## src/rtl/riscv_trap_pkg.sv

```systemverilog
// Shared definitions for the trap controller: FSM encoding and exception cause codes.
package riscv_trap_pkg;

  typedef enum logic [1:0] {
    ST_IDLE  = 2'd0,
    ST_TRAP  = 2'd1,
    ST_RET   = 2'd2,
    ST_DRAIN = 2'd3
  } trap_state_e;

  localparam logic [63:0] CAUSE_INST_MISALIGNED  = 64'd0;
  localparam logic [63:0] CAUSE_LOAD_MISALIGNED  = 64'd4;
  localparam logic [63:0] CAUSE_STORE_MISALIGNED = 64'd6;

endpackage

```

## src/rtl/riscv_trap_prio_enc.sv

```systemverilog
// Fixed-priority encoder: instruction > load > store misaligned.
module riscv_trap_prio_enc
  import riscv_trap_pkg::*;
(
  input  logic        inst_misaligned,
  input  logic        load_misaligned,
  input  logic        store_misaligned,
  output logic        exc_present,
  output logic [63:0] cause
);

  always_comb begin
    exc_present = inst_misaligned | load_misaligned | store_misaligned;
    cause       = '0;
    if (inst_misaligned)       cause = CAUSE_INST_MISALIGNED;
    else if (load_misaligned)  cause = CAUSE_LOAD_MISALIGNED;
    else if (store_misaligned) cause = CAUSE_STORE_MISALIGNED;
  end

endmodule

```

## src/rtl/riscv_trap_ctrl.sv

```systemverilog
// Trap/MRET sequencer: captures mepc/mcause/mtval, redirects the PC, then drains the front end.
module riscv_trap_ctrl
  import riscv_trap_pkg::*;
#(
  parameter int unsigned DRAIN_CYCLES = 2
) (
  input  logic        i_riscv_trap_clk,
  input  logic        i_riscv_trap_rst,
  input  logic        i_riscv_trap_valid,
  input  logic        i_riscv_trap_inst_addr_misaligned,
  input  logic        i_riscv_trap_load_addr_misaligned,
  input  logic        i_riscv_trap_store_addr_misaligned,
  input  logic [63:0] i_riscv_trap_pc,
  input  logic [63:0] i_riscv_trap_icu_result,
  input  logic        i_riscv_trap_mret,
  input  logic [63:0] i_riscv_trap_mtvec,
  output logic        o_riscv_trap_flush,
  output logic        o_riscv_trap_redirect,
  output logic [63:0] o_riscv_trap_redirect_pc,
  output logic        o_riscv_trap_stall,
  output logic [63:0] o_riscv_trap_mepc,
  output logic [63:0] o_riscv_trap_mcause,
  output logic [63:0] o_riscv_trap_mtval
);

  trap_state_e state_q, state_d;
  logic [2:0]  cnt_q;
  logic        exc_present;
  logic [63:0] exc_cause;
  logic        take_exc;
  logic        take_mret;
  logic        unused_bits;

  assign unused_bits = ^{i_riscv_trap_pc[0], i_riscv_trap_mtvec[1:0]};

  riscv_trap_prio_enc u_prio_enc (
    .inst_misaligned  (i_riscv_trap_inst_addr_misaligned),
    .load_misaligned  (i_riscv_trap_load_addr_misaligned),
    .store_misaligned (i_riscv_trap_store_addr_misaligned),
    .exc_present      (exc_present),
    .cause            (exc_cause)
  );

  // Exception beats MRET in the same cycle.
  assign take_exc  = (state_q == ST_IDLE) && i_riscv_trap_valid && exc_present;
  assign take_mret = (state_q == ST_IDLE) && i_riscv_trap_valid && i_riscv_trap_mret && !exc_present;

  always_ff @(posedge i_riscv_trap_clk) begin
    if (i_riscv_trap_rst) state_q <= ST_IDLE;
    else                  state_q <= state_d;
  end

  always_comb begin
    state_d = state_q;
    case (state_q)
      ST_IDLE: begin
        if (take_exc)       state_d = ST_TRAP;
        else if (take_mret) state_d = ST_RET;
      end
      ST_TRAP:  state_d = ST_DRAIN;
      ST_RET:   state_d = ST_IDLE;
      ST_DRAIN: if (cnt_q == 3'd0) state_d = ST_IDLE;
      default:  state_d = ST_IDLE;
    endcase
  end

  // Counter is preloaded in TRAP so DRAIN lasts exactly DRAIN_CYCLES cycles.
  always_ff @(posedge i_riscv_trap_clk) begin
    if (i_riscv_trap_rst) begin
      cnt_q             <= '0;
      o_riscv_trap_mepc   <= '0;
      o_riscv_trap_mcause <= '0;
      o_riscv_trap_mtval  <= '0;
    end else begin
      if (state_q == ST_TRAP)                        cnt_q <= 3'(DRAIN_CYCLES - 1);
      else if (state_q == ST_DRAIN && cnt_q != 3'd0) cnt_q <= cnt_q - 3'd1;
      if (take_exc) begin
        o_riscv_trap_mepc   <= {i_riscv_trap_pc[63:1], 1'b0};
        o_riscv_trap_mcause <= exc_cause;
        o_riscv_trap_mtval  <= i_riscv_trap_icu_result;
      end
    end
  end

  always_comb begin
    o_riscv_trap_flush       = 1'b0;
    o_riscv_trap_redirect    = 1'b0;
    o_riscv_trap_redirect_pc = '0;
    o_riscv_trap_stall       = 1'b0;
    case (state_q)
      ST_TRAP: begin
        o_riscv_trap_flush       = 1'b1;
        o_riscv_trap_redirect    = 1'b1;
        o_riscv_trap_redirect_pc = {i_riscv_trap_mtvec[63:2], 2'b00};
        o_riscv_trap_stall       = 1'b1;
      end
      ST_RET: begin
        o_riscv_trap_flush       = 1'b1;
        o_riscv_trap_redirect    = 1'b1;
        o_riscv_trap_redirect_pc = o_riscv_trap_mepc;
      end
      ST_DRAIN: o_riscv_trap_stall = 1'b1;
      default: ;
    endcase
  end

endmodule

```

## config.mk

```make
export PLATFORM = ihp-sg13g2
export DESIGN_NAME = riscv_trap_ctrl
export DESIGN_NICKNAME = d
export VERILOG_FILES = /design/src/rtl/riscv_trap_pkg.sv /design/src/rtl/riscv_trap_prio_enc.sv /design/src/rtl/riscv_trap_ctrl.sv
export SDC_FILE = /design/constraint.sdc
export NUM_CORES = 1
export LEC_CHECK = 0
export BUFFER_PORTS_ARGS = -buffer_cell sg13g2_buf_2
export CELL_PAD_IN_SITES_DETAIL_PLACEMENT = 2
export CELL_PAD_IN_SITES_GLOBAL_PLACEMENT = 2
export CORE_ASPECT_RATIO = 0.5
export CORE_MARGIN = 20
export CORE_UTILIZATION = 26
export CTS_CLUSTER_DIAMETER = 120
export DETAILED_ROUTE_END_ITERATION = 12
export PLACE_DENSITY_LB_ADDON = 0.1
export SYNTH_ARGS = -nofsm -noshare
export SYNTH_HDL_FRONTEND = slang
export SYNTH_SLANG_ARGS = --single-unit
```

## constraint.sdc

```tcl
create_clock -name i_riscv_trap_clk -period 0.9 [get_ports i_riscv_trap_clk]
set_input_delay 0 -clock i_riscv_trap_clk [delete_from_list [all_inputs] [get_ports i_riscv_trap_clk]]
set_output_delay 0 -clock i_riscv_trap_clk [all_outputs]
set_load 0.02 [all_outputs]
```

## ihp-sg13g2_excerpts/config.mk

```make
# From ihp-sg13g2/config.mk (excerpt)
# A value set with ?= is a default, which the design's own settings replace.
export DONT_USE_CELLS += \
sg13g2_lgcp_1 \
sg13g2_sighold \
sg13g2_slgcp_1 \
sg13g2_dfrbp_2
export IO_PLACER_V ?= Metal2
export IO_PLACER_H ?= Metal3
export MIN_ROUTING_LAYER    ?= Metal2
export MAX_ROUTING_LAYER    ?= Metal5
```

## ihp-sg13g2_excerpts/tech.lef

```lef
# From ihp-sg13g2/lef/sg13g2_tech.lef (excerpt)
LAYER Metal1
  TYPE ROUTING ;
  DIRECTION HORIZONTAL ;
  PITCH 0.42 ;
  WIDTH 0.16 ;
END Metal1
LAYER Metal2
  TYPE ROUTING ;
  DIRECTION VERTICAL ;
  PITCH 0.48 ;
  WIDTH 0.20 ;
END Metal2
LAYER Metal3
  TYPE ROUTING ;
  DIRECTION HORIZONTAL ;
  PITCH 0.42 ;
  WIDTH 0.20 ;
END Metal3
LAYER Metal4
  TYPE ROUTING ;
  DIRECTION VERTICAL ;
  PITCH 0.48 ;
  WIDTH 0.20 ;
END Metal4
LAYER Metal5
  TYPE ROUTING ;
  DIRECTION HORIZONTAL ;
  PITCH 0.42 ;
  WIDTH 0.20 ;
END Metal5
# From ihp-sg13g2/lef/sg13g2_stdcell.lef (excerpt)
SITE CoreSite
  CLASS CORE ;
  SIZE 0.48 BY 3.78 ;
END CoreSite
```

## ihp-sg13g2_excerpts/setRC.tcl

```tcl
# From ihp-sg13g2/setRC.tcl (excerpt)
# Resistance in kohm and capacitance in pF, per um of wire. Final timing uses extracted values instead.
set_layer_rc -layer Metal2 -resistance 2.53519E-03 -capacitance 1.69121E-04
set_layer_rc -layer Metal3 -resistance 1.54329E-03 -capacitance 1.82832E-04
set_layer_rc -layer Metal4 -resistance 6.31424E-04 -capacitance 1.66454E-04
set_layer_rc -layer Metal5 -resistance 6.84051E-04 -capacitance 8.57431E-05
set_wire_rc -signal -resistance 2.07259E-03 -capacitance 1.73072E-04
set_wire_rc -clock -resistance 2.48603E-03 -capacitance 1.44812E-04
```

## ihp-sg13g2_excerpts/cells.lib

```liberty
/* Parts of the Liberty data used for synthesis and timing (excerpt, values as in the source).
   Cells: for some kinds of gate, the type with the most instances after synthesis of the first run.
   It also covers part of the worst setup path after synthesis of the first run. Delay tables are
   given for some arcs of that path, cut to the rows and columns near its slews and loads. Of an
   arc's conditions, only those that set its delay on the path are kept. Further tables are
   examples, with their first few index points only. Everything else is left out. */
/* ihp-sg13g2/lib/sg13g2_stdcell_typ_1p20V_25C.lib */
library (sg13g2_stdcell_typ_1p20V_25C) {
  delay_model : table_lookup;
  capacitive_load_unit (1,pf);
  leakage_power_unit : "1pW";
  time_unit : "1ns";
  voltage_unit : "1V";
  nom_temperature : 25;
  nom_voltage : 1.2;
  operating_conditions (sg13g2_stdcell_typ_1p20V_25C) {
    process : 1;
    temperature : 25;
    voltage : 1.2;
  }
  lu_table_template (TIMING_DELAY_7x7ds1) {
    variable_1 : input_net_transition;
    variable_2 : total_output_net_capacitance;
  }
  power_lut_template (passive_POWER_7x1ds1) {
    variable_1 : input_transition_time;
  }
  cell (sg13g2_buf_1) {
    area : 7.2576;
    cell_leakage_power : 110.317;
    pin (X) {
      direction : "output";
      function : "A";
      max_capacitance : 0.3;
    }
    pin (A) {
      direction : "input";
      capacitance : 0.00226339;
    }
  }
  cell (sg13g2_buf_16) {
    area : 45.36;
    pin (X) {
      direction : "output";
      function : "A";
      max_capacitance : 4.8;
      timing () {
        related_pin : "A";
        timing_sense : positive_unate;
        timing_type : combinational;
        cell_rise (TIMING_DELAY_7x7ds1) {
          index_1 ("0.0186, 0.0966, 0.174");
          index_2 ("0.001, 0.3744");
          values ( \
            "0.0559696, 0.129942", \
            "0.09361, 0.168776", \
            "0.118026, 0.195208" \
          );
        }
        cell_fall (TIMING_DELAY_7x7ds1) {
          index_1 ("0.0186, 0.0966");
          index_2 ("0.001, 0.3744, 0.624");
          values ( \
            "0.0631229, 0.12956, 0.165312", \
            "0.100157, 0.167888, 0.203552" \
          );
        }
      }
    }
    pin (A) {
      direction : "input";
      capacitance : 0.0170499;
    }
  }
  cell (sg13g2_buf_8) {
    area : 23.5872;
    pin (X) {
      direction : "output";
      function : "A";
      max_capacitance : 2.4;
      timing () {
        related_pin : "A";
        timing_sense : positive_unate;
        timing_type : combinational;
        cell_rise (TIMING_DELAY_7x7ds1) {
          index_1 ("0.0186, 0.0966, 0.174");
          index_2 ("0.001, 0.1872");
          values ( \
            "0.0558704, 0.128711", \
            "0.0936785, 0.167695", \
            "0.118276, 0.194256" \
          );
        }
      }
    }
    pin (A) {
      direction : "input";
      capacitance : 0.00856578;
    }
  }
  cell (sg13g2_dfrbpq_1) {
    area : 48.9888;
    cell_leakage_power : 510.516;
    pin (Q) {
      direction : "output";
      function : "IQ";
      max_capacitance : 0.3;
      timing () {
        related_pin : "CLK";
        timing_sense : non_unate;
        timing_type : rising_edge;
        cell_fall (TIMING_DELAY_7x7ds1) {
          index_1 ("0.0186, 0.0966, 0.174");
          index_2 ("0.001, 0.0234");
          values ( \
            "0.154285, 0.209118", \
            "0.191894, 0.246853", \
            "0.217177, 0.272107" \
          );
        }
      }
    }
    pin (CLK) {
      direction : "input";
      capacitance : 0.00276968;
      internal_power () {
        rise_power (passive_POWER_7x1ds1) {
          index_1 ("0.0186, 0.0966, 0.174");
          values ( \
            "0.0110468, 0.0106605, 0.0106869" \
          );
        }
      }
    }
    pin (D) {
      direction : "input";
      capacitance : 0.00141962;
    }
    pin (RESET_B) {
      direction : "input";
      capacitance : 0.00508666;
    }
    ff (IQ,IQN) {
      clear : "RESET_B'";
      clocked_on : "CLK";
      next_state : "D";
    }
  }
  cell (sg13g2_mux2_1) {
    area : 18.144;
    cell_leakage_power : 246.339;
    pin (X) {
      direction : "output";
      function : "(!S*A0)+(S*A1)";
      max_capacitance : 0.3;
      timing () {
        related_pin : "S";
        timing_sense : negative_unate;
        timing_type : combinational;
        when : "(A0 * !A1)";
        cell_fall (TIMING_DELAY_7x7ds1) {
          index_1 ("0.0186, 0.0966");
          index_2 ("0.001, 0.0234, 0.039");
          values ( \
            "0.138607, 0.204684, 0.240811", \
            "0.171992, 0.237997, 0.274246" \
          );
        }
      }
    }
    pin (A0) {
      direction : "input";
      capacitance : 0.00278055;
    }
    pin (A1) {
      direction : "input";
      capacitance : 0.00288461;
    }
    pin (S) {
      direction : "input";
      capacitance : 0.00505031;
    }
  }
  cell (sg13g2_nor2b_1) {
    area : 9.072;
    cell_leakage_power : 130.258;
    pin (Y) {
      direction : "output";
      function : "!(A+!B_N)";
      max_capacitance : 0.3;
    }
    pin (A) {
      direction : "input";
      capacitance : 0.00292348;
    }
    pin (B_N) {
      direction : "input";
      capacitance : 0.00226593;
    }
  }
  cell (sg13g2_nor4_2) {
    area : 21.7728;
    pin (Y) {
      direction : "output";
      function : "!(A+B+C+D)";
      max_capacitance : 0.6;
      timing () {
        related_pin : "A";
        timing_sense : negative_unate;
        timing_type : combinational;
        cell_rise (TIMING_DELAY_7x7ds1) {
          index_1 ("0.0186, 0.0966");
          index_2 ("0.001, 0.0468");
          values ( \
            "0.111204, 0.386114", \
            "0.13666, 0.41212" \
          );
        }
      }
    }
    pin (A) {
      direction : "input";
      capacitance : 0.00575888;
    }
    pin (B) {
      direction : "input";
      capacitance : 0.00571716;
    }
    pin (C) {
      direction : "input";
      capacitance : 0.00567206;
    }
    pin (D) {
      direction : "input";
      capacitance : 0.00553397;
    }
  }
}
```

-- The excerpt's cells in the synthesized netlist of the first run
- instances and area (library cell ; count ; total area (sq um)):
    nor2b_1 ; 257 ; 2331.5
    dfrbpq_1 ; 134 ; 6564.5
    mux2_1 ; 120 ; 2177.3
    buf_1 ; 90 ; 653.2
    buf_8 ; 10 ; 235.9
    buf_16 ; 5 ; 226.8
    nor4_2 ; 1 ; 21.8
    other types (22) ; 187 ; 1670.5
    all cells ; 804 ; 13881.4

-- Worst setup path after synthesis of the first run, arc by arc
OpenSTA, ideal clock, no wires.
- kind: register -> register
- launch clock arrival: 0.0000 ns
- arc by arc (library cell ; arc ; edges ; slew at the input (ns) ; output load (pF) ; cell delay (ns) ; arrival at the output (ns)):
    dfrbpq_1 ; CLK to Q ; rise to fall ; 0.0000 ; 0.0168 ; 0.1839 ; 0.1839
    buf_16 ; A to X ; fall to fall ; 0.0597 ; 0.0276 ; 0.0874 ; 0.2713
    nor4_2 ; A to Y ; fall to rise ; 0.0225 ; 0.0087 ; 0.1588 ; 0.4300
    buf_8 ; A to X ; rise to rise ; 0.1372 ; 0.0957 ; 0.1448 ; 0.5748
    buf_16 ; A to X ; rise to rise ; 0.0638 ; 0.0876 ; 0.0951 ; 0.6699
    buf_16 ; A to X ; rise to rise ; 0.0373 ; 0.0510 ; 0.0749 ; 0.7448
    mux2_1 ; S to X ; rise to fall ; 0.0274 ; 0.0014 ; 0.1436 ; 0.8884
- data arrival time: 0.8884 ns
- data required time: 0.7782 ns
- path slack: -0.1102 ns

==> key figures, run 1 <==
Synthesis
  – Dominant synthesized flop cell: dfrbpq_1
  – Seq/Total Area, Yosys: 47.3%
  – Largest area contributor in the netlist: dfrbpq_1
  – Synth Register Bits: 134
  – Syn_area_per_cell: 17.3 um2
  – Post-Synthesis Cells: 804
  – Yosys top cell area share: 47.3%
  – Synth Warn #: 1
  – Post-Syn Area: 0.0139 mm2
  – Area contributors post-synth: dfrbpq_1, nor2b_1, mux2_1
  – Netlist cell types: 29

Place
  – IO Port Bufs: 390
  – Dpl cell area: 0.0193 mm2
  – Pre-CTS WS: -0.180 ns
  – GP Congestion: 0.531
  – Dpl hpwl: 37,900 um
  – Placed Cells: 1,394

STA
  – Slew HR: 93.2%
  – Final setup fails: 196
  – Slew @ Worst Pin: 0.171 ns
  – Setup TNS Final: -40.52 ns
  – Final Critical Period: 1.19 ns
  – Final Skew: 0.00348 ns
  – Fin Hold WS: 0.0489 ns
  – Fin. max-slew vios: 0
  – Part of the cycle the worst path needs: 132%
  – RSZ-0062 raised after global routing: true
  – Fmax: 844 MHz
  – Max-fanout violation count: 1
  – Final WS setup: -0.285 ns
  – Final Hold Vio Count: 0

Final layout
  – Cell area after layout: 0.0254 mm2
  – Core Util, Final: 49.1%
  – Multi-input gate area: 0.00565 mm2
  – Layout cell share with drive strength beyond 1: 34.3%
  – Area Growth Syn to Fin: 83.2%
  – Layout Cells excl Fill: 1,599
  – Nets: 1,793
  – Reg area: 0.00657 mm2
  – Fill cell count: 3,227
  – # diodes: 0

Critical path
  – RR Startpoint: state_q[0]
  – CP peak stage delay: 0.20 ns
  – Worst Setup Path Type: reg2out
  – Crit-path cells: buf_8 -> nor2b_2 -> buf_8 -> buf_16 -> a22oi_1 -> inv_1 -> buf_2
  – R2r worst-path depth: 7
  – CP Max Fanout: 7
  – Cell mode on critical path: buf_8
  – Worst R2R Setup Slack: -0.23 ns
  – Critical path startpoint category: flop
  – Critical path's slowest cell: dfrbpq_2
  – Critical Path AT: 1.19 ns
  – Worst r2r dst: o_riscv_trap_mtval[30]
  – Critical Path End Type: primary output
  – Worst Path Required: 0.90 ns

Floorplan
  – Die area: 0.0746 mm2
  – Die width: 367 um
  – Tap cells: 0
  – Ports: 458
  – Core box area: 0.0518 mm2
  – Row cnt: 42
  – Die H: 203 um
  – Starting Density: 26.8%

Route
  – Via count: 7,461
  – First-pass DRT Iterations: 4
  – DR WL Metal3: 14,600 um
  – Final routed wire length divided by cell count: 30.6 um
  – Antenna Nets Post-Route: 0
  – Metal4 wire length: 280 um
  – DRC: 0
  – WL Metal2: 34,000 um
  – Detailed Route WL: 48,900 um
  – Via density: 4.67
  – Initial drt markers: 272

Job
  – Max cap viols: 0

Clock network
  – CTS root buffer: buf_16
  – Clk sink count: 134
  – CTS Buffer Depth: 3
  – CTS tree: built
  – Clock Latency Late Sink: 0.29 ns
  – Clock buffers created by TritonCTS: 49
  – CTS H-tree lvls: 5
  – Worst-path clk slew: 0.02 ns

GRT
  – GRT overflow: 0
  – Largest net degree at the start of global routing: 17
  – Vias in the first global route: 8,406
  – GRT Util Overall: 8.32%
  – Initial antenna violation count: 0
  – First-pass GRT wire length: 70,200 um

Worst hold path
  – Min-delay src: i_riscv_trap_valid
  – Hold crit path type: in2reg
  – WHS Endpoint: state_q[0]
  – Hold Crit Depth: 4

Pwr
  – Pleak: 1890 nW
  – Max VDD drop: 23.6 mV
  – Total power: 23.8 mW
  – Cell Pwr Density: 936 mW/mm2

Outcome
  – Failing checks: fanout limit, setup timing
  – Status: finished, violations left
cell type report:
cell class | instances | area share [%]
multi-input cells | 476 | 22.2
clock buffers | 50 | 8.77
clock inverters | 6 | 0.128
flip-flops and latches | 134 | 25.8
inverters | 68 | 1.50
repair buffers | 667 | 35.9
tie cells | 198 | 5.65
cells in the mapped netlist, drive strengths merged (3+ instances only):
cell	count
dfrbpq	134
a221oi	3
nor3	3
inv	68
o21ai	3
buf	124
mux2	127
a22oi	62
nor2b	257
a21oi	3
nand2	3
or2	4
worst max path at each step:
stage                     cells past startpoint       start                            to
after floorplan                               6  state_q[1]         o_riscv_trap_mepc[62]
after global placement                        4  state_q[0]        o_riscv_trap_mtval[35]
after detailed placement                      4  state_q[0]        o_riscv_trap_mtval[47]
after CTS                                     7  state_q[1]  o_riscv_trap_redirect_pc[25]
after global routing                          7  state_q[1]  o_riscv_trap_redirect_pc[17]
final                                         7  state_q[1]  o_riscv_trap_redirect_pc[17]
kinds of logic after synthesis:
family	count (synthesis)	share of synthesized area, %
AND/OR/NAND/NOR	277	18.2
buffers and inverters	192	12.0
flip-flops	134	47.3
multiplexers	127	16.7
AO/OA/AOI/OAI	72	5.64
other	2	0.105
routing by layer:
metal,track usage (%),vias to the layer above,share of wire (%)
Metal1,-,4062,-
Metal2,25.5,3359,70
Metal3,9.38,38,30
Metal4,0.0623,2,0.57
Metal5,0,-,0.0020
cells in the final DEF (no fill, tap or decap), drive strengths merged:
master,n
a22oi,62
nor2,1
o21ai,3
dlygate4sd3,131
nand3b,1
or2,4
mux2,127
nand2,3
nor3,3
nor2b,257
and2,2
nand3,2
nor4,1
tiehi,134
dfrbpq,134
nand2b,2
buf,586
a221oi,3
a21o,1
inv,74
tielo,64
a21oi,3
nand4,1
power by group:
group / internal (mW) / total, mW / switching (mW)
logic: 2.61 / 4.36 / 1.75
clock network: 7.90 / 10.6 / 2.67
registers: 8.66 / 8.86 / 0.204
total: 19.2 / 23.8 / 4.63
critical path: cells and delay by family (launching register included):
family / cells / cell delay (ns)
buf+inv: 5 / 0.46
flops: 1 / 0.20
simple gates: 1 / 0.14
compound gates: 1 / 0.09
sequential cells by signal, indices dropped and copies added, names as in the netlist:
| name | flops |
|---|---|
| o_riscv_trap_mcause | 2 |
| state_q | 2 |
| o_riscv_trap_mtval | 64 |
| cnt_q | 3 |
| o_riscv_trap_mepc | 63 |
repair_timing:
action / in CTS / in global routing
hold buffers: 131 / 0
setup buffers: 13 / 6
endpoints found under the setup margin: 197 / 198
resized for setup: 98 / 37
pin swaps: 20 / 17
endpoints found under the hold margin: 130 / 0
cloned: 0 / 0
Note: power is estimated with default switching activity, not from simulation.
==> run 2, diff against run 1 <==
==> constraint.sdc (replaced) <==
create_clock -name i_riscv_trap_clk -period 1.05 [get_ports i_riscv_trap_clk]
set_input_delay 0.105 -clock i_riscv_trap_clk [delete_from_list [all_inputs] [get_ports i_riscv_trap_clk]]
set_output_delay 0.105 -clock i_riscv_trap_clk [all_outputs]
set_load 0.02 [all_outputs]
==> key figures, run 2 (synthesis results as in run 1) <==
Outcome
  – Status: finished, violations left
  – Failing checks: fanout limit, setup timing

Final layout
  – Area Growth Syn to Fin: 64.5%
  – Nets: 1,656 (-7.6%)
  – Commonest non-fill, non-tap cell in the layout: buf_2
  – # diodes: 0 (unchanged)
  – Layout cell share with drive strength beyond 1: 37.1% (+2.8 points)
  – Layout Cells excl Fill: 1,462 (-8.6%)
  – Top Registers: o_riscv_trap_mtval (64), o_riscv_trap_mepc (63), cnt_q (3)
  – Cell area after layout: 0.0228 mm2 (-10%)
  – Commonest non-fill, non-tap cells in the layout: buf_2, nor2b_1, tiehi
  – Core Util, Final: 44.1% (-5.0 points)
  – Max reg flops: 64 (unchanged)
  – Biggest register: o_riscv_trap_mtval

Clock network
  – CTS Buffer Depth: 3 (unchanged)
  – Clock buffers created by TritonCTS: 49 (unchanged)
  – Clk sink count: 134 (unchanged)
  – Worst-path clk slew: 0.02 ns (about the same)
  – CTS tree: built
  – CTS root buffer: buf_16
  – CTS H-tree lvls: 5 (unchanged)
  – Clock Latency Late Sink: 0.30 ns (about the same)

Critical path
  – Worst Path Required: 0.94 ns (+0.04 ns)
  – CP Max Fanout: 6 (-1)
  – Worst R2R Setup Slack: -0.10 ns (+0.13 ns)
  – Worst Setup Path Type: reg2out
  – RR Startpoint: state_q[1]
  – Critical Path End Type: primary output
  – R2r worst-path depth: 8 (+1)
  – Critical path startpoint category: flop
  – Worst r2r dst: o_riscv_trap_mtval[29]
  – Critical Path AT: 1.08 ns (-0.11 ns)
  – Crit path from: state_q[1]

STA
  – Fmax: 841 MHz
  – Setup TNS Final: -9.65 ns (+30.87 ns)
  – Max-fanout violation count: 1 (unchanged)
  – Final setup fails: 106 (-46%)
  – Fin. max-slew vios: 0 (unchanged)
  – Part of the cycle the worst path needs: 113%
  – Slew HR: 93.3% (+0.11 points)
  – Final WS setup: -0.140 ns (+0.145 ns)
  – Final Critical Period: 1.19 ns
  – Fin Hold WS: 0.0715 ns (+0.0226 ns)
  – Slew @ Worst Pin: 0.169 ns (-0.00265 ns)
  – RSZ-0062 raised after global routing: true
  – Final Skew: 0.0144 ns (+0.0110 ns)
  – Final Hold Vio Count: 0 (unchanged)

Job
  – Max cap viols: 0 (unchanged)

Route
  – Initial drt markers: 226 (-17%)
  – Detailed Route WL: 44,800 um (-8.3%)
  – Final routed wire length divided by cell count: 30.6 um (+0.26%)
  – DRC: 0 (unchanged)
  – First-pass DRT Iterations: 5 (+1)
  – Via density: 4.66 (-0.13%)
  – Antenna Nets Post-Route: 0 (unchanged)
  – Via count: 6,813 (-8.7%)

Floorplan
  – Tap cells: 0 (unchanged)
  – Ports: 458 (unchanged)
  – Starting Density: 26.8% (unchanged)
  – Core box area: 0.0518 mm2 (unchanged)
  – Die H: 203 um (unchanged)
  – Die area: 0.0746 mm2 (unchanged)
  – Die width: 367 um (unchanged)
  – Row cnt: 42 (unchanged)

GRT
  – GRT Util Overall: 7.60% (-0.72 points)
  – Initial antenna violation count: 0 (unchanged)
  – Largest net degree at the start of global routing: 17 (unchanged)
  – First-pass GRT wire length: 63,400 um (-9.6%)
  – GRT overflow: 0 (unchanged)
  – Vias in the first global route: 7,599 (-9.6%)

Worst hold path
  – Min-delay src: i_riscv_trap_icu_result[15]
  – Hold Crit Depth: 3 (-1)
  – Hold crit path type: in2reg
  – WHS Endpoint: o_riscv_trap_mtval[15]

Pwr
  – Cell Pwr Density: 870 mW/mm2 (-7.0%)
  – Pleak: 1980 nW (+4.7%)
  – Max VDD drop: 9.11 mV (-61%)

Place
  – Placed Cells: 1,371 (-1.6%)
  – Dpl hpwl: 36,900 um (-2.6%)
  – Dpl cell area: 0.0190 mm2 (-1.7%)
  – IO Port Bufs: 390 (unchanged)
  – GP Congestion: 0.527 (-0.70%)
## run 2: cell count changes in the layout (fill, tap and decap cells not counted), moves of 2 or more
cell,delta
buf_2,+17
buf_4,+2
buf_1,-18
buf_8,-10
dlygate4sd3_1,-117
inv_1,+3
inv_2,-3
buf_16,-11
## run 2: worst max path at each step
stage / endpoint / slack [ns] / cells after the start
floorplan: o_riscv_trap_mepc[62] / 0.04 / 6
global placement: o_riscv_trap_mepc[22] / 0.03 / 5
detailed placement: o_riscv_trap_mepc[20] / -0.21 / 6
CTS: o_riscv_trap_redirect_pc[43] / -0.19 / 6
global route: o_riscv_trap_redirect_pc[32] / -0.30 / 6
finish: o_riscv_trap_redirect_pc[4] / -0.14 / 6
## run 2: layout make-up
| cell class | instances | area [um2] |
|---|---|---|
| Clock inverter | 6 | 32.7 |
| Fill cell | 3391 | 29000 |
| Inverter | 68 | 377 |
| Tie cell | 198 | 1440 |
| Clock buffer | 50 | 2230 |
| Timing Repair Buffer | 530 | 6540 |
| Multi-Input combinational cell | 476 | 5640 |
| Sequential cell | 134 | 6570 |
## run 2: repair_timing
action                     4_1_cts  5_1_grt
cloned                           0        0
gates resized for setup         74       28
hold buffers                     3       11
setup buffers                   14        7
pin swaps                       14        2
hold endpoints to repair         3       10
setup endpoints to repair       76      188
## run 2: per-stage QoR
step | total power [mW] | setup WS [ns]
2_1_floorplan | 9.28 | 0.0402
4_1_cts | 19.9 | -0.186
5_1_grt | 20.6 | -0.296
3_5_place_dp | 10.3 | -0.207
3_3_place_gp | 10.2 | 0.0314
6_report | 19.9 | -0.140
## run 2: metal layers
metal   GRT usage [%]  vias up  share of wire (%)  routed length, um
Metal5              0        -                  0                  0
Metal4         0.0509        0                1.1                488
Metal3           8.91       42                 31              13900
Metal2           22.9     2994                 68              30500
Metal1              -     3777                  -                  -
## run 2: where the power goes
part | switching [mW] | internal [mW] | total (mW)
clock | 2.34 | 6.78 | 9.12
combinational | 1.37 | 1.80 | 3.17
sequential | 0.164 | 7.42 | 7.59
## run 2: critical path, cell delays in order, from the launching register on
cell	delay, ns
dfrbpq_2	0.19
nor2b_2	0.15
buf_8	0.13
buf_8	0.08
a22oi_1	0.09
inv_1	0.05
buf_2	0.10
==> run 3, diff against run 2 <==
CTS_BUF_LIST = sg13g2_buf_8   (was not set)
==> key figures, run 3 (synthesis results as in run 1) <==
Outcome
  – Status: finished, violations left
  – Failing checks: fanout limit, setup timing

Place
  – Dpl hpwl: 36,900 um (unchanged)
  – GP Congestion: 0.527 (unchanged)
  – IO Port Bufs: 390 (unchanged)
  – Dpl cell area: 0.0190 mm2 (unchanged)

Route
  – First-pass DRT Iterations: 4 (-1)
  – Antenna Nets Post-Route: 0 (unchanged)
  – Metal4 wire length: 313 um (-36%)
  – Final routed wire length divided by cell count: 30.6 um (-0.12%)
  – Detailed Route WL: 44,100 um (-1.5%)
  – Via count: 6,802 (-0.16%)
  – DR WL Metal3: 13,800 um (-0.13%)
  – DRC: 0 (unchanged)
  – WL Metal2: 30,000 um (-1.5%)
  – Initial drt markers: 218 (-3.5%)
  – Via density: 4.72 (+1.2%)

Critical path
  – Critical path's slowest cell: dfrbpq_2
  – Cell mode on critical path: buf_8
  – CP peak stage delay: 0.19 ns (about the same)
  – Critical Path End Type: primary output
  – Critical path startpoint category: flop
  – CP Max Fanout: 8 (+2)
  – CP bufs+invs: 4 (unchanged)
  – Worst Path Required: 0.94 ns (about the same)
  – Worst Setup Path Type: reg2out
  – Crit path max-delay family: buffers and inverters
  – Critical Path AT: 1.09 ns (about the same)
  – Crit-path cells: nor2b_2 -> buf_8 -> buf_8 -> a22oi_1 -> inv_1 -> buf_2

Floorplan
  – Tap cells: 0 (unchanged)
  – Die width: 367 um (unchanged)
  – Starting Density: 26.8% (unchanged)
  – Core box area: 0.0518 mm2 (unchanged)
  – Die H: 203 um (unchanged)
  – Die area: 0.0746 mm2 (unchanged)
  – Ports: 458 (unchanged)
  – Row cnt: 42 (unchanged)

Clock network
  – Clock buffers created by TritonCTS: 49 (unchanged)
  – Worst-path clk slew: 0.02 ns (about the same)
  – Clock Latency Late Sink: 0.31 ns (about the same)
  – CTS root buffer: buf_8
  – CTS tree: built
  – Clk sink count: 134 (unchanged)
  – CTS Buffer Depth: 3 (unchanged)
  – CTS H-tree lvls: 5 (unchanged)

Job
  – Max cap viols: 0 (unchanged)

GRT
  – GRT overflow: 0 (unchanged)
  – Largest net degree at the start of global routing: 17 (unchanged)
  – Vias in the first global route: 7,580 (-0.25%)
  – GRT Util Overall: 7.51% (-0.088 points)
  – Initial antenna violation count: 0 (unchanged)
  – First-pass GRT wire length: 62,700 um (-1.1%)

STA
  – Slew @ Worst Pin: 0.190 ns (+0.0208 ns)
  – Fin. max-slew vios: 0 (unchanged)
  – Fin Hold WS: 0.0503 ns (-0.0212 ns)
  – Final WS setup: -0.149 ns (-0.00897 ns)
  – Final Hold Vio Count: 0 (unchanged)
  – Slew HR: 92.4% (-0.83 points)
  – Fmax: 834 MHz (-0.75%)
  – Part of the cycle the worst path needs: 114% (+0.85 points)
  – RSZ-0062 raised after global routing: true
  – Final Skew: 0.00701 ns (-0.00742 ns)
  – Max-fanout violation count: 1 (unchanged)
  – Final Critical Period: 1.20 ns (+0.00897 ns)
  – Final setup fails: 127 (+20%)

Final layout
  – Max reg flops: 64 (unchanged)
  – Area Growth Syn to Fin: 53.6%
  – Top Registers: o_riscv_trap_mtval (64), o_riscv_trap_mepc (63), cnt_q (3)
  – Biggest register: o_riscv_trap_mtval
  – # diodes: 0 (unchanged)
  – Layout cell share with drive strength beyond 1: 37.0% (-0.11 points)
  – Core Util, Final: 41.2% (-2.9 points)
  – Cell area after layout: 0.0213 mm2 (-6.6%)
  – Commonest non-fill, non-tap cells in the layout: buf_2, nor2b_1, tiehi
  – Nets: 1,636 (-1.2%)
  – Commonest non-fill, non-tap cell in the layout: buf_2

Worst hold path
  – Hold crit path type: in2reg

Pwr
  – Max VDD drop: 13.9 mV (+53%)
  – Cell Pwr Density: 741 mW/mm2 (-15%)
  – Pleak: 2030 nW (+2.4%)
-- run 3: cell count changes in the layout (fill, tap and decap cells not counted) --
cell	change
buf_16	-56
inv_1	+2
buf_1	-3
buf_8	+54
buf_2	-6
inv_2	-1
dlygate4sd3_1	-10
-- run 3: where the power goes --
group          internal (mW)  switching [mW]
clock                   3.43            1.76
sequential              7.41           0.164
combinational           1.70            1.34
total                   12.5            3.27
-- run 3: path summary, 6_finish.rpt --
check                               startpoint                            to  slack, ns  depth (start not counted)
min          i_riscv_trap_inst_addr_misaligned                    state_q[1]       0.05                          4
max                                 state_q[0]  o_riscv_trap_redirect_pc[32]      -0.15                          6
max reg2reg                         state_q[0]         o_riscv_trap_mepc[11]      -0.03                          7
min reg2reg                           cnt_q[2]                      cnt_q[2]       0.31                          2
-- run 3: cell type report --
class	instances	area [um2]
fillers	3504	30500
flip-flops and latches	134	6570
repair buffers	510	6110
multi-input cells	476	5640
tie cells	198	1440
clock buffers	49	1160
inverters	68	376
clock inverters	7	38.1
-- run 3: worst min-delay path, cell delays in order --
cell and delay (ns):
buf_2 0.06, nor3_2 0.04, nand4_1 0.06, a21oi_1 0.06
-- run 3: per-stage QoR --
| stage | TNS (ns) | cells | total power [mW] | setup WS [ns] |
|---|---|---|---|---|
| finish | -8.81 | 1442 | 15.8 | -0.149 |
| global route | -20.08 | 1442 | 16.5 | -0.282 |
| CTS | -15.01 | 1442 | 15.9 | -0.215 |
| detailed placement | -1.66 | 1371 | 10.3 | -0.207 |
| global placement | 0 | 1369 | 10.2 | 0.0314 |
| floorplan | 0 | 1000 | 9.28 | 0.0402 |
-- run 3: repair_timing --
action | 4_1_cts | 5_1_grt
pin swaps | 5 | 9
setup buffers | 11 | 1
hold buffers | 4 | 0
endpoints found under the hold margin | 3 | 0
cloned | 0 | 0
resized for setup | 61 | 26
endpoints found under the setup margin | 83 | 187
-- run 3: metal layers --
layer	share of wire (%)	global-route usage (%)	vias to the layer above
Metal1	-	-	3740
Metal2	68	22.5	3019
Metal3	31	8.89	43
Metal4	0.71	0.0509	0
Metal5	0	0	-
